[src/rtl/tff_bank_sequencer.sv]
// tff_bank_sequencer: command sequencer driving a WIDTH-bit bank of T flip-flops (q <= q ^ t_vec)
//   in : clk, reset_n (async active-low), start, stop, load, load_value, limit, up_down, wrap_en
//   out: t_vec (toggle vector for next edge), q, q_inverse, busy, terminal, done
module tff_bank_sequencer #(
  parameter int WIDTH = 4
) (
  input  logic             clk,
  input  logic             reset_n,
  input  logic             start,
  input  logic             stop,
  input  logic             load,
  input  logic [WIDTH-1:0] load_value,
  input  logic [WIDTH-1:0] limit,
  input  logic             up_down,
  input  logic             wrap_en,
  output logic [WIDTH-1:0] t_vec,
  output logic [WIDTH-1:0] q,
  output logic [WIDTH-1:0] q_inverse,
  output logic             busy,
  output logic             terminal,
  output logic             done
);
  typedef enum logic [2:0] {IDLE, LOAD, RUN, PAUSE, DONE} state_t;
  state_t state, state_n, ret_r, ret_n;
  logic [WIDTH-1:0] limit_r, up_t, dn_t, term_val, start_pt;
  logic dir_r, wrap_r, cap;
  // Ripple-and chains: bit i toggles when all lower bits are 1 (up) or all 0 (down).
  assign up_t[0] = 1'b1;
  assign dn_t[0] = 1'b1;
  for (genvar i = 1; i < WIDTH; i++) begin : g_step
    assign up_t[i] = up_t[i-1] & q[i-1];
    assign dn_t[i] = dn_t[i-1] & ~q[i-1];
  end
  assign term_val  = dir_r ? limit_r : '0;
  assign start_pt  = dir_r ? '0 : limit_r;
  assign terminal  = (state == RUN) && (q == term_val);
  assign busy      = state == RUN;
  assign done      = state == DONE;
  assign q_inverse = ~q;
  always_comb begin
    state_n = state;
    ret_n   = ret_r;
    t_vec   = '0;
    cap     = 1'b0;
    unique case (state)
      IDLE: begin
        if (load) begin
          state_n = LOAD;
          ret_n   = IDLE;
        end else if (start) begin
          state_n = RUN;
          cap     = 1'b1;
        end
      end
      LOAD: begin
        t_vec   = q ^ load_value;
        state_n = ret_r;
      end
      RUN: begin
        if (stop) state_n = PAUSE;
        else if (!terminal) t_vec = dir_r ? up_t : dn_t;
        else if (wrap_r) t_vec = q ^ start_pt;
        else state_n = DONE;
      end
      PAUSE: begin
        if (load) begin
          state_n = LOAD;
          ret_n   = PAUSE;
        end else if (start) begin
          state_n = RUN;
          cap     = 1'b1;
        end
      end
      DONE: begin
        if (load) begin
          state_n = LOAD;
          ret_n   = IDLE;
        end else if (start) begin
          state_n = RUN;
          cap     = 1'b1;
          // Preset uses the incoming direction/limit since they are captured on this same edge.
          t_vec   = q ^ (up_down ? '0 : limit);
        end
      end
      default: state_n = IDLE;
    endcase
  end
  always_ff @(posedge clk or negedge reset_n) begin
    if (!reset_n) begin
      state   <= IDLE;
      ret_r   <= IDLE;
      q       <= '0;
      limit_r <= '0;
      dir_r   <= 1'b1;
      wrap_r  <= 1'b0;
    end else begin
      state <= state_n;
      ret_r <= ret_n;
      q     <= q ^ t_vec;
      if (cap) begin
        limit_r <= limit;
        dir_r   <= up_down;
        wrap_r  <= wrap_en;
      end
    end
  end
endmodule

[config.mk]
export PLATFORM = asap7
export DESIGN_NAME = tff_bank_sequencer
export DESIGN_NICKNAME = d
export VERILOG_FILES = /design/src/rtl/tff_bank_sequencer.sv
export SDC_FILE = /design/constraint.sdc
export NUM_CORES = 1
export LEC_CHECK = 0
export BUFFER_PORTS_ARGS = -buffer_cell BUFx2_ASAP7_75t_R
export CORE_ASPECT_RATIO = 0.7
export CORE_MARGIN = 0.75
export CORE_UTILIZATION = 45
export CORNER = TC
export DETAILED_ROUTE_END_ITERATION = 10
export GPL_TIMING_DRIVEN = 0
export PLACE_DENSITY = 0.71
export SLEW_MARGIN = 20
export SYNTH_ARGS = -nofsm -noshare
export SYNTH_HDL_FRONTEND = slang
export SYNTH_SLANG_ARGS = --single-unit
[constraint.sdc]
# times in ps, capacitances in fF
create_clock -name clk -period 381 [get_ports clk]
set_clock_uncertainty 15 [all_clocks]
set_input_delay 19.05 -clock clk [delete_from_list [all_inputs] [get_ports clk]]
set_output_delay 19.05 -clock clk [all_outputs]
set_load 3 [all_outputs]
== Word-level counts from Yosys, hierarchy flattened ==
Index checks and enable logic that the tools add are counted.

* Logic and storage cells: 57
* Register bits after elaboration: 16

* Muxes and demuxes: 22
* Bitwise logic cells: 12
* Equality and inequality tests: 10
* Reductions and logical operators: 7

{| class="wikitable"
|+ Operators by type and width
! kind !! count
|-
| $mux W4 || 9
|-
| $mux W3 || 7
|-
| $xor A4 B4 Y4 || 4
|-
| $pmux W4 S3 || 1
|-
| $pmux W3 S3 || 1
|-
| $eq A3 B2 Y1 const B || 2
|-
| $pmux W3 S2 || 1
|-
| $reduce_and A3 Y1 || 2
|-
| $and A1 B1 Y1 || 4
|-
| $eq A4 B4 Y1 || 1
|-
| $not A4 Y4 || 1
|-
| $eq A3 B1 Y1 const B || 1
|-
| $eq A3 B3 Y1 const B || 1
|-
| $logic_not A3 Y1 || 1
|-
| $mux W1 || 3
|-
| $ne A3 B1 Y1 const B || 1
|-
| $ne A3 B2 Y1 const B || 1
|-
| $ne A3 B3 Y1 const B || 1
|-
| $not A1 Y1 || 3
|-
| $reduce_or A3 Y1 || 1
|-
| $ne A2 B1 Y1 const B || 1
|-
| $ne A2 B2 Y1 const B || 1
|-
| $reduce_bool A2 Y1 || 1
|-
| $reduce_or A2 Y1 || 1
|-
| $logic_and A1 B1 Y1 || 1
|}

== Longest topological paths before layout ==
Gate-level depths: netlist (run 1).

* Word-level depth: 8
* Gate-level depth with buffers: 7
* Mapped depth without buffers: 6

== Least setup slack after synthesis (run 1) ==
OpenSTA, ideal clock, no wires.

* Kind: register to register
* From: register q[3]
* To: register q[2]
* Stages on the path, launching flop included: 8
* Buffers on the path: 1
* Arrival: 315.0 ps
* Setup slack: 42.4 ps
* Cells stage by stage: DFFASRHQNx1 -> BUFx6f -> XOR2x1 -> OR4x1 -> AO22x2 -> OA211x2 -> OR3x1 -> AO221x2

* Word-level cells in the longest chain between the ends: 6

{| class="wikitable"
|+ Ends and longest elaborated chain
! element !! RTL line !! text
|-
| from (decl) || 17 || <nowiki>output logic [WIDTH-1:0] q,</nowiki>
|-
| from (signal assigned) || 99 || <nowiki>q <= q ^ t_vec;</nowiki>
|-
| $eq A4 B4 Y1 || 36 || <nowiki>assign terminal = (state == RUN) && (q == term_val);</nowiki>
|-
| $logic_and A1 B1 Y1 || 36 ||
|-
| $mux W4 || 61 || <nowiki>else if (!terminal) t_vec = dir_r ? up_t : dn_t;</nowiki>
|-
| $mux W4 || 60 || <nowiki>if (stop) state_n = PAUSE;</nowiki>
|-
| $pmux W4 S3 || 45 || <nowiki>unique case (state)</nowiki>
|-
| $xor A4 B4 Y4 || 99 ||
|}

No other way between the ends.
A chain may end at the register's enable or synchronous reset.

== Worst setup path in the final report (run 1) ==
* From: register q[1]
* To: output port t_vec[2]

* Word-level cells in the longest chain between the ends: 6

{| class="wikitable"
|+ Ends and longest elaborated chain
! element !! RTL line !! text
|-
| $not A1 Y1 || 32 || <nowiki>assign dn_t[i] = dn_t[i-1] & ~q[i-1];</nowiki>
|-
| $and A1 B1 Y1 || 32 ||
|-
| $mux W4 || 61 ||
|-
| $mux W4 * || 61 ||
|-
| $mux W4 * || 60 ||
|-
| $pmux W4 S3 * || 45 ||
|-
| to (decl) || 16 || <nowiki>output logic [WIDTH-1:0] t_vec,</nowiki>
|}

Mark *: on every way between the ends. The rest lies on a longest branch, timed or not.

==> results of run 1 <==
==> worst min-delay path, stage by stage <==
cell and delay [ps]:
BUFx2_ASAP7_75t_R 15, BUFx2_ASAP7_75t_R 18, OA21x2_ASAP7_75t_R 23
==> layout make-up <==
class / count / area [um2] / share of cell area
plain buffers: 7 / 0.816 / 0.0328
clock buffers: 3 / 0.219 / 0.00879
inverters: 20 / 0.889 / 0.0358
multi-input cells: 111 / 11.8 / 0.476
flip-flops and latches: 14 / 5.31 / 0.213
well taps: 38 / 1.11 / 0.0445
tie cells: 14 / 0.612 / 0.0246
repair buffers: 53 / 4.08 / 0.164
==> worst paths after layout <==
| check | end | slack, ps | cells after the start |
|---|---|---|---|
| min in group asynchronous | ret_r[0] | 8 | 4 |
| max in group asynchronous | dir_r | 300 | 4 |
| max reg2reg | q[1] | 51 | 8 |
| min reg2reg | state[2] | 56 | 1 |
| min | limit_r[0] | 0.7 | 3 |
| max | t_vec[2] | -4 | 8 |
==> what timing repair did <==
action                                  CTS  global route
hold buffers                             12             0
pin swaps                                 6             4
gates resized for setup                   3             0
setup buffers                             9             3
hold endpoints to repair                 24             0
endpoints found under the setup margin    4             4
==> layer usage <==
metal	vias to the layer above	wire, um	global-route usage
M7	-	0	0
M6	0	0	0
M5	0	7	0.0128
M4	20	35	0.0254
M3	99	190	0.159
M2	912	177	0.210
M1	659	-	-
==> per-stage QoR <==
stage	setup WS (ps)	util	std cells
after floorplan	42.4	-	166
after global placement	35.9	0.573	233
after CTS	-5.18	0.621	257
after detailed placement	37.3	0.573	233
final	-4.16	0.628	260
after global routing	-15.3	0.628	260
==> cell usage after synthesis, drive strengths merged <==
cell	count	area [um2]
OR3	11	0.962
AND3	5	0.437
NOR2	6	0.525
AOI221	2	0.408
AO221	6	0.889
AO32	3	0.350
OR4	6	0.612
AND2	10	0.875
TIEHI	1	0.0437
XOR2	2	0.335
NAND2	18	1.57
AOI22	4	0.583
AO22	3	0.408
INV	20	0.889
OAI21	6	0.700
AO21	9	0.787
OA211	1	0.117
BUF	7	0.816
OA21	10	1.02
DFFASRHQN	14	5.31
AOI21	1	0.117
XNOR2	5	0.802
NOR3	1	0.160
OR2	2	0.175
==> registers in the layout, indices dropped and copies added, names as in the netlist <==
| signal | cells |
|---|---|
| limit_r | 4 |
| dir_r | 1 |
| q | 4 |
| wrap_r | 1 |
| state | 3 |
| ret_r | 1 |
==> power groups by stage <==
stage	logic [mW]	clock network (mW)	registers (mW)
after floorplan	0.253	0	0.106
after global placement	0.306	0	0.104
after detailed placement	0.309	0	0.105
after CTS	0.341	0.0215	0.0981
after global routing	0.363	0.0226	0.100
final	0.346	0.0210	0.0986
==> cells by family (layout without fill, tap and decap cells) <==
group	after synthesis	count (layout)	synth area share
AO/OA/AOI/OAI	45	45	0.285
XOR/XNOR	7	7	0.0602
flip-flops	14	14	0.281
AND/OR/NAND/NOR	59	59	0.282
other	1	14	0.00231
buffers and inverters	27	83	0.0903
==> out/summary.md, run 1 <==
- Post-Route WL: 410 um
- Syn. warnings: 1
- Switch Pwr: 0.209 mW
- drt wl/cell: 1.58 um
- port bufs: 29
- worst hold slack after final layout: 0.747 ps
- H-tree levels: 1
- chip height: 6.92 um
- gr ovfl total: 0
- unrepaired setup endpoints after global routing: yes
- CP Max Fanout: 4
- Worst slew margin: 0.799
- number of hold violations in the final report: 0
- count of TritonRoute iterations in the first routing pass: 4
- Core ar.: 39.6 um2
- number of buffers created by CTS: 3
- DRC violations left: 0
- Avg Inst Size Synth: 0.124 um2
- clock share of power: 0.045
- delay of the slowest cell on the worst path: 72 ps
- number of cell rows: 19
- total placed instance area: 22.7 um2
- Peak VDD IR: 4270 uV
- violations in the final reports: setup timing
- Clock transition at path regs: 24 ps
- power share of the combinational group: 0.743
- dominant cell type by count on the critical path: BUFx3_ASAP7_75t_R
- r2r startpoint: q[1]
- outcome: finished with violations
- critical path launch point type: flip-flop
- later-pin clock latency in the skew report: 42 ps
- Worst Setup End Kind: output pin
- clock period minus worst slack: 385 ps
- most common library cell in the layout ignoring fill and taps: BUFx2_ASAP7_75t_R
- kind of cell adding the most delay to the critical path: compound AO/OA/AOI/OAI gates
- leakage power summed over all cells: 18.6 nW
- Internal Pwr Total: 0.256 mW
- share of the clock period used by the worst path after layout: 1.01
- Slew @ Worst Pin: 64.2 ps
- total power after layout: 0.465 mW
- Max stage delay cell, worst path: DFFASRHQNx1_ASAP7_75t_R
- number of diodes: 0
- overall die area: 64.0 um2
- combined global-route utilization of all metal layers: 0.0838
- post-synthesis cell type count: 30
- worst setup path startpoint: q[1]
- post-synthesis sequential area ratio: 0.281
- DIE WIDTH: 9.25 um
- worst path setup slack after routing: -4.16 ps
- TritonCTS clock tree: built
- Filler Cells Inserted: 226
- commonest cells after routing, fill and taps aside: BUFx2_ASAP7_75t_R, INVx1_ASAP7_75t_R, NAND2x1_ASAP7_75t_R, BUFx3_ASAP7_75t_R
- flip-flop and latch count after synthesis: 14
- final count of pins violating max slew: 0
- power density over cell area: 18700 nW/um2
- Clock Root Buffer: BUFx2_ASAP7_75t_R
- fraction of layout instances using a drive strength above 1: 0.428
- min-delay worst type: input port to flip-flop
- relative area change from synthesis to final layout: 31.6%
- cells traversed along the worst timing path: BUFx3 > XOR2x2 > OR4x1 > AO22x2 > OA211x2 > OR3x1 > OAI21x1 > BUFx3
- switch share: 0.450
- DP HPWL: 318 um
- number of primary I/O pins: 30
- CTS Buffer Depth: 2
- final net count: 239
- Post-Syn Instances: 153
- fraction of power consumed by sequential logic: 0.212
- final-report setup violation count: 3
- Hold Crit Start: limit[0]
- Total Neg Setup Slack: -7.35 ps
- signal arrival time at the worst endpoint: 351 ps
- Peak Freq: 2600 MHz
- Via-to-Cell Ratio: 6.50
- worst path bufs/invs: 2
- number of nets with antenna violations after routing: 0
- cell area after synthesis: 18.9 um2
- pin count of the biggest net entering global routing: 15
- first-pass GRT wire length: 701 um
- clock sinks: 14
- Final Cell Area: 24.9 um2
- max-cap viol count: 0
- number of global-route vias before repair: 1559
- final weighted congestion in routability-driven placement: 0.522
- type of the worst setup path: flip-flop to output pin
- critical path data required time: 347 ps
- violation count after the first detailed-routing iteration: 46
- vias post-DR: 1690
- starting density of the core: 0.477
No activity file was read; power rests on OpenSTA's default activity.
==> inputs of run 2 (changes only) <==
--- a/config.mk
+++ b/config.mk
@@ -17,3 +17,4 @@
 export SYNTH_ARGS = -nofsm -noshare
 export SYNTH_HDL_FRONTEND = slang
 export SYNTH_SLANG_ARGS = --single-unit
+export TNS_END_PERCENT = 10
==> out/summary.md, run 2 (same netlist as run 1, synthesis figures left out) <==
- Post-Route WL: 415 um
- critical path launch point type: flip-flop
- overall die area: 64.0 um2
- port bufs: 29
- vias post-DR: 1704
- final weighted congestion in routability-driven placement: 0.522
- leakage power summed over all cells: 18.4 nW
- Clock transition at path regs: 24 ps
- number of instances on the worst hold path: 3
- DRC violations left: 0
- final-report setup violation count: 3
- number of buffers created by CTS: 3
- Worst Setup End Kind: output pin
- utilization of the core after routing: 0.626
- number of primary I/O pins: 30
- number of hold violations in the final report: 0
- relative area change from synthesis to final layout: 31.2%
- worst path setup slack after routing: -4.91 ps
- Clock Root Buffer: BUFx2_ASAP7_75t_R
- outcome: finished with violations
- signal arrival time at the worst endpoint: 352 ps
- Peak VDD IR: 4270 uV
- final net count: 238
- total power after layout: 0.465 mW
- H-tree levels: 1
- violations in the final reports: setup timing
- most common library cell in the layout ignoring fill and taps: BUFx2_ASAP7_75t_R
- first-pass GRT wire length: 699 um
- Worst slew margin: 0.798
- clock sinks: 14
- number of diodes: 0
- final count of pins violating max slew: 0
- max-cap viol count: 0
- Via-to-Cell Ratio: 6.58
- type of the worst setup path: flip-flop to output pin
- number of nets with antenna violations after routing: 0
- number of cell rows: 19
- share of the clock period used by the worst path after layout: 1.01
- chip height: 6.92 um
- CTS Buffer Depth: 2
- pin count of the biggest net entering global routing: 15
- DIE WIDTH: 9.25 um
- Core ar.: 39.6 um2
- starting density of the core: 0.477
- unrepaired setup endpoints after global routing: yes
- violation count after the first detailed-routing iteration: 37
- fraction of layout instances using a drive strength above 1: 0.425
- clock period minus worst slack: 386 ps
- depth of the worst register-to-register path: 7
- TritonCTS clock tree: built
- Filler Cells Inserted: 227
- min-delay worst type: input port to flip-flop
- CP Max Fanout: 4
- DP HPWL: 318 um
- count of TritonRoute iterations in the first routing pass: 2
- power density over cell area: 18800 nW/um2
- Largest regs: limit_r: 4 flops, q: 4 flops, state: 3 flops
- Peak Freq: 2590 MHz
- commonest cells after routing, fill and taps aside: BUFx2_ASAP7_75t_R, INVx1_ASAP7_75t_R, NAND2x1_ASAP7_75t_R
- combined global-route utilization of all metal layers: 0.0837
- critical path data required time: 347 ps
- drt wl/cell: 1.60 um
- Slew @ Worst Pin: 64.6 ps
- later-pin clock latency in the skew report: 41 ps
- number of global-route vias before repair: 1561
- gr ovfl total: 0
-- run 2: cell count changes in the layout (fill, tap and decap cells not counted), sizes merged --
cell	before	now
BUF	63	62
-- run 2: layout make-up --
type | count | area, um2 | share of cell area
multi-input cells | 111 | 11.8 | 0.478
flip-flops and latches | 14 | 5.31 | 0.214
repair buffers | 52 | 3.99 | 0.161
well taps | 38 | 1.11 | 0.0447
inverters | 20 | 0.889 | 0.0359
plain buffers | 7 | 0.816 | 0.0329
tie cells | 14 | 0.612 | 0.0247
clock buffers | 3 | 0.219 | 0.00882
-- run 2: layer usage --
| layer | wire (um) | share of wire | GRT usage |
|---|---|---|---|
| M2 | 174 | 0.42 | 0.209 |
| M3 | 193 | 0.47 | 0.159 |
| M4 | 39 | 0.094 | 0.0254 |
| M5 | 7 | 0.017 | 0.0128 |
| M6 | 0 | 0 | 0 |
| M7 | 0 | 0 | 0 |
-- run 2: stage by stage --
stage	setup slack (ps)	area, um2	std cells	hold slack [ps]	TNS (ps)
after detailed placement	37.3	22.7	233	13.3	0
after floorplan	42.4	19.5	166	-22.6	0
after global routing	-15.4	24.8	259	0.148	-49.8
final	-4.91	24.8	259	1.06	-7.43
after CTS	-5.18	24.6	257	0.480	-9.86
after global placement	35.9	22.7	233	13.0	0
-- run 2: path summary, 6_finish.rpt --
kind	start	end	slack [ps]
hold reg to reg	state[2]	state[2]	56
min in group asynchronous	reset_n	ret_r[0]	8
hold / removal	limit[0]	limit_r[0]	1
max in group asynchronous	reset_n	dir_r	300
setup / recovery	q[1]	t_vec[2]	-5
setup reg to reg	q[1]	q[2]	51
-- run 2: worst max-delay path, cell delays in order (launching register included) --
cell	delay, ps
DFFASRHQNx1_ASAP7_75t_R	72
BUFx3_ASAP7_75t_R	27
XOR2x2_ASAP7_75t_R	25
OR4x1_ASAP7_75t_R	40
AO22x2_ASAP7_75t_R	35
OA211x2_ASAP7_75t_R	41
OR3x1_ASAP7_75t_R	36
OAI21x1_ASAP7_75t_R	10
BUFx3_ASAP7_75t_R	24
-- run 2: timing repair --
action,in CTS,in global routing
endpoints found under the hold margin,24,0
gates resized for setup,3,0
setup buffers,9,2
gates cloned,0,0
pin swaps,6,2
hold buffers,12,0
setup endpoints to repair,4,4
-- run 2: report_power, final --
part / switching [mW] / leakage, nW / internal (mW)
Clock: 0.0128 / 0.205 / 0.00816
Sequential: 0.0230 / 2.54 / 0.0757
Combinational: 0.174 / 15.6 / 0.171
==> inputs of run 3 (changes only) <==
--- a/config.mk
+++ b/config.mk
@@ -5,6 +5,7 @@
 export SDC_FILE = /design/constraint.sdc
 export NUM_CORES = 1
 export LEC_CHECK = 0
+export ABC_AREA = 1
 export BUFFER_PORTS_ARGS = -buffer_cell BUFx2_ASAP7_75t_R
 export CORE_ASPECT_RATIO = 0.7
 export CORE_MARGIN = 0.75
@@ -12,7 +13,7 @@
 export CORNER = TC
 export DETAILED_ROUTE_END_ITERATION = 10
 export GPL_TIMING_DRIVEN = 0
-export PLACE_DENSITY = 0.71
+export PLACE_DENSITY = 0.7
 export SLEW_MARGIN = 20
 export SYNTH_ARGS = -nofsm -noshare
 export SYNTH_HDL_FRONTEND = slang
==> out/summary.md, run 3 <==
- type of the worst setup path: flip-flop to output pin
- clock period minus worst slack: 337 ps
- Multi-input gate area: 12.5 um2
- most used flip-flop cell after synthesis: DFFASRHQNx1_ASAP7_75t_R
- Max stage delay cell, worst path: DFFASRHQNx1_ASAP7_75t_R
- port bufs: 29
- gr ovfl total: 0
- min-delay worst type: input port to flip-flop
- total power after layout: 0.514 mW
- overall die area: 67.4 um2
- Filler Cells Inserted: 228
- Avg Inst Size Synth: 0.131 um2
- starting density of the core: 0.470
- Synth area leaders: DFFASRHQNx1_ASAP7_75t_R, XOR2x2_ASAP7_75t_R, NAND2x1_ASAP7_75t_R
- Worst Setup End Kind: output pin
- number of nets with antenna violations after routing: 0
- most common library cells after synthesis: INVx1_ASAP7_75t_R, NAND2x1_ASAP7_75t_R, DFFASRHQNx1_ASAP7_75t_R, NOR2x1_ASAP7_75t_R, XOR2x2_ASAP7_75t_R
- DP HPWL: 300 um
- Register-to-Register Setup Slack: 84 ps
- final weighted congestion in routability-driven placement: 0.539
- power density over cell area: 20000 nW/um2
- Clock transition at path regs: 28 ps
- Largest regs: limit_r: 4 flops, q: 4 flops, state: 3 flops
- pin count of the biggest net entering global routing: 15
- post-synthesis sequential area ratio: 0.264
- flip-flop and latch count after synthesis: 14
- CTS Buffer Depth: 2
- drt wl/cell: 1.46 um
- delay of the slowest cell on the worst path: 72 ps
- first-pass GRT wire length: 636 um
- register area: 5.31 um2
- final net count: 234
- vias post-DR: 1478
- number of global-route vias before repair: 1456
- Worst Setup Slack post-DPL: 93.9 ps
- fraction of layout instances using a drive strength above 1: 0.454
- Post-Syn Instances: 154
- combined global-route utilization of all metal layers: 0.0742
- number of primary I/O pins: 30
- number of cell rows: 20
- signal arrival time at the worst endpoint: 303 ps
- number of hold violations in the final report: 0
- Clock Root Buffer: BUFx2_ASAP7_75t_R
- worst path bufs/invs: 2
- Via-to-Cell Ratio: 5.73
- Core ar.: 42.9 um2
- TritonCTS clock tree: built
- Post-Route WL: 377 um
- violation count after the first detailed-routing iteration: 21
- most common library cell in the layout ignoring fill and taps: BUFx2_ASAP7_75t_R
- critical path launch point type: flip-flop
- Worst slew margin: 0.794
- max-cap viol count: 0
- number of diodes: 0
- post-synthesis cell type count: 28
- outcome: finished clean
- DRC violations left: 0
- Slew @ Worst Pin: 66.0 ps
- unrepaired setup endpoints after global routing: no
- share of the synthesized area in the top cell type: 0.264
- Syn. warnings: 1
- cells traversed along the worst timing path: BUFx12f > NOR2x2 > XOR2x2 > NAND2x2 > NOR2x2 > AO21x1 > NAND2x2 > BUFx2
- Total Neg Setup Slack: 0 ps
- cell area after synthesis: 20.1 um2
- Peak VDD IR: 5600 uV
- H-tree levels: 1
- kind of cell adding the most delay to the critical path: flip-flops
- largest area contributor in the netlist: DFFASRHQNx1_ASAP7_75t_R
- chip height: 7.10 um
- commonest cells after routing, fill and taps aside: BUFx2_ASAP7_75t_R, INVx1_ASAP7_75t_R, NAND2x1_ASAP7_75t_R
- Resize count post-CTS: 0
- critical path data required time: 347 ps
- most instantiated library cell after synthesis: INVx1_ASAP7_75t_R
- DIE WIDTH: 9.50 um
- number of buffers created by CTS: 3
- count of TritonRoute iterations in the first routing pass: 2
- CP Max Fanout: 10
- leakage power summed over all cells: 18.7 nW
- fraction of registers with async set/reset: 1.00
- relative area change from synthesis to final layout: 27.6%
- Peak Freq: 2960 MHz
- share of the clock period used by the worst path after layout: 0.886
- final count of pins violating max slew: 0
- final-report setup violation count: 0
- clock sinks: 14
- later-pin clock latency in the skew report: 44 ps
- worst path setup slack after routing: 43.5 ps
==> run 3: cell count changes after synthesis, moves of 6 or more <==
cell / before / now
OR3x1_ASAP7_75t_R: 11 / 4
OR4x1_ASAP7_75t_R: 6 / 0
XOR2x2_ASAP7_75t_R: 1 / 13
OA21x2_ASAP7_75t_R: 10 / 4
NOR2x1_ASAP7_75t_R: 6 / 14
AND2x2_ASAP7_75t_R: 10 / 2
NOR2x2_ASAP7_75t_R: 0 / 6
==> run 3: repair_timing <==
| item | 4_1_cts | 5_1_grt |
|---|---|---|
| hold endpoints to repair | 23 | 0 |
| hold buffers | 18 | 0 |
| setup buffers | 0 | 0 |
==> run 3: tightest hold or removal path: stages <==
cell                 delay, ps
BUFx2_ASAP7_75t_R           13
BUFx2_ASAP7_75t_R           19
NAND2x1_ASAP7_75t_R         10
AO21x1_ASAP7_75t_R          21
==> run 3: cells by family after synthesis <==
logic type,count (synthesis),share of synthesized area
and+or+nand+nor,52,0.262
buffers and inverters,31,0.116
xor gates and xnor gates,19,0.154
AOI/OAI and AO/OA,37,0.203
DFF,14,0.264
other,1,0.00217
==> run 3: metal layers <==
metal / wire length (um) / up-vias / track usage
M7: 0 / - / 0
M6: 0 / 0 / 0
M5: 10 / 0 / 0.0144
M4: 24 / 18 / 0.0247
M3: 180 / 70 / 0.151
M2: 161 / 797 / 0.171
M1: - / 593 / -
==> run 3: where the power goes <==
| part | internal [mW] | switching, mW |
|---|---|---|
| Clock | 0.0169 | 0.0156 |
| Combinational | 0.176 | 0.206 |
| Sequential | 0.0750 | 0.0242 |
==> run 3: path summary, 6_finish.rpt <==
kind	start	end	depth (start not counted)
min reg2reg	ret_r[0]	ret_r[0]	2
max reg2reg	state[2]	limit_r[2]	7
min in group asynchronous	reset_n	state[0]	4
max	dir_r	t_vec[0]	8
min	load	ret_r[0]	4
max in group asynchronous	reset_n	dir_r	4
==> run 3: stage by stage <==
stage               area [um2]  std cells   util  hold WS, ps
floorplan                 20.7        167      -        -22.6
global placement          24.0        236  0.560         13.5
detailed placement        24.0        236  0.560         14.6
CTS                       25.7        258  0.599         5.17
global route              25.7        258  0.599         4.84
finish                    25.7        258  0.599         5.94
==> run 3: area by class of cell <==
cell class	instances	share of cell area
multi-input cells	108	0.485
plain buffers	8	0.0426
clock buffers	4	0.0153
tie cells	14	0.0238
well taps	40	0.0454
flip-flops and latches	14	0.207
repair buffers	47	0.133
inverters	23	0.0482
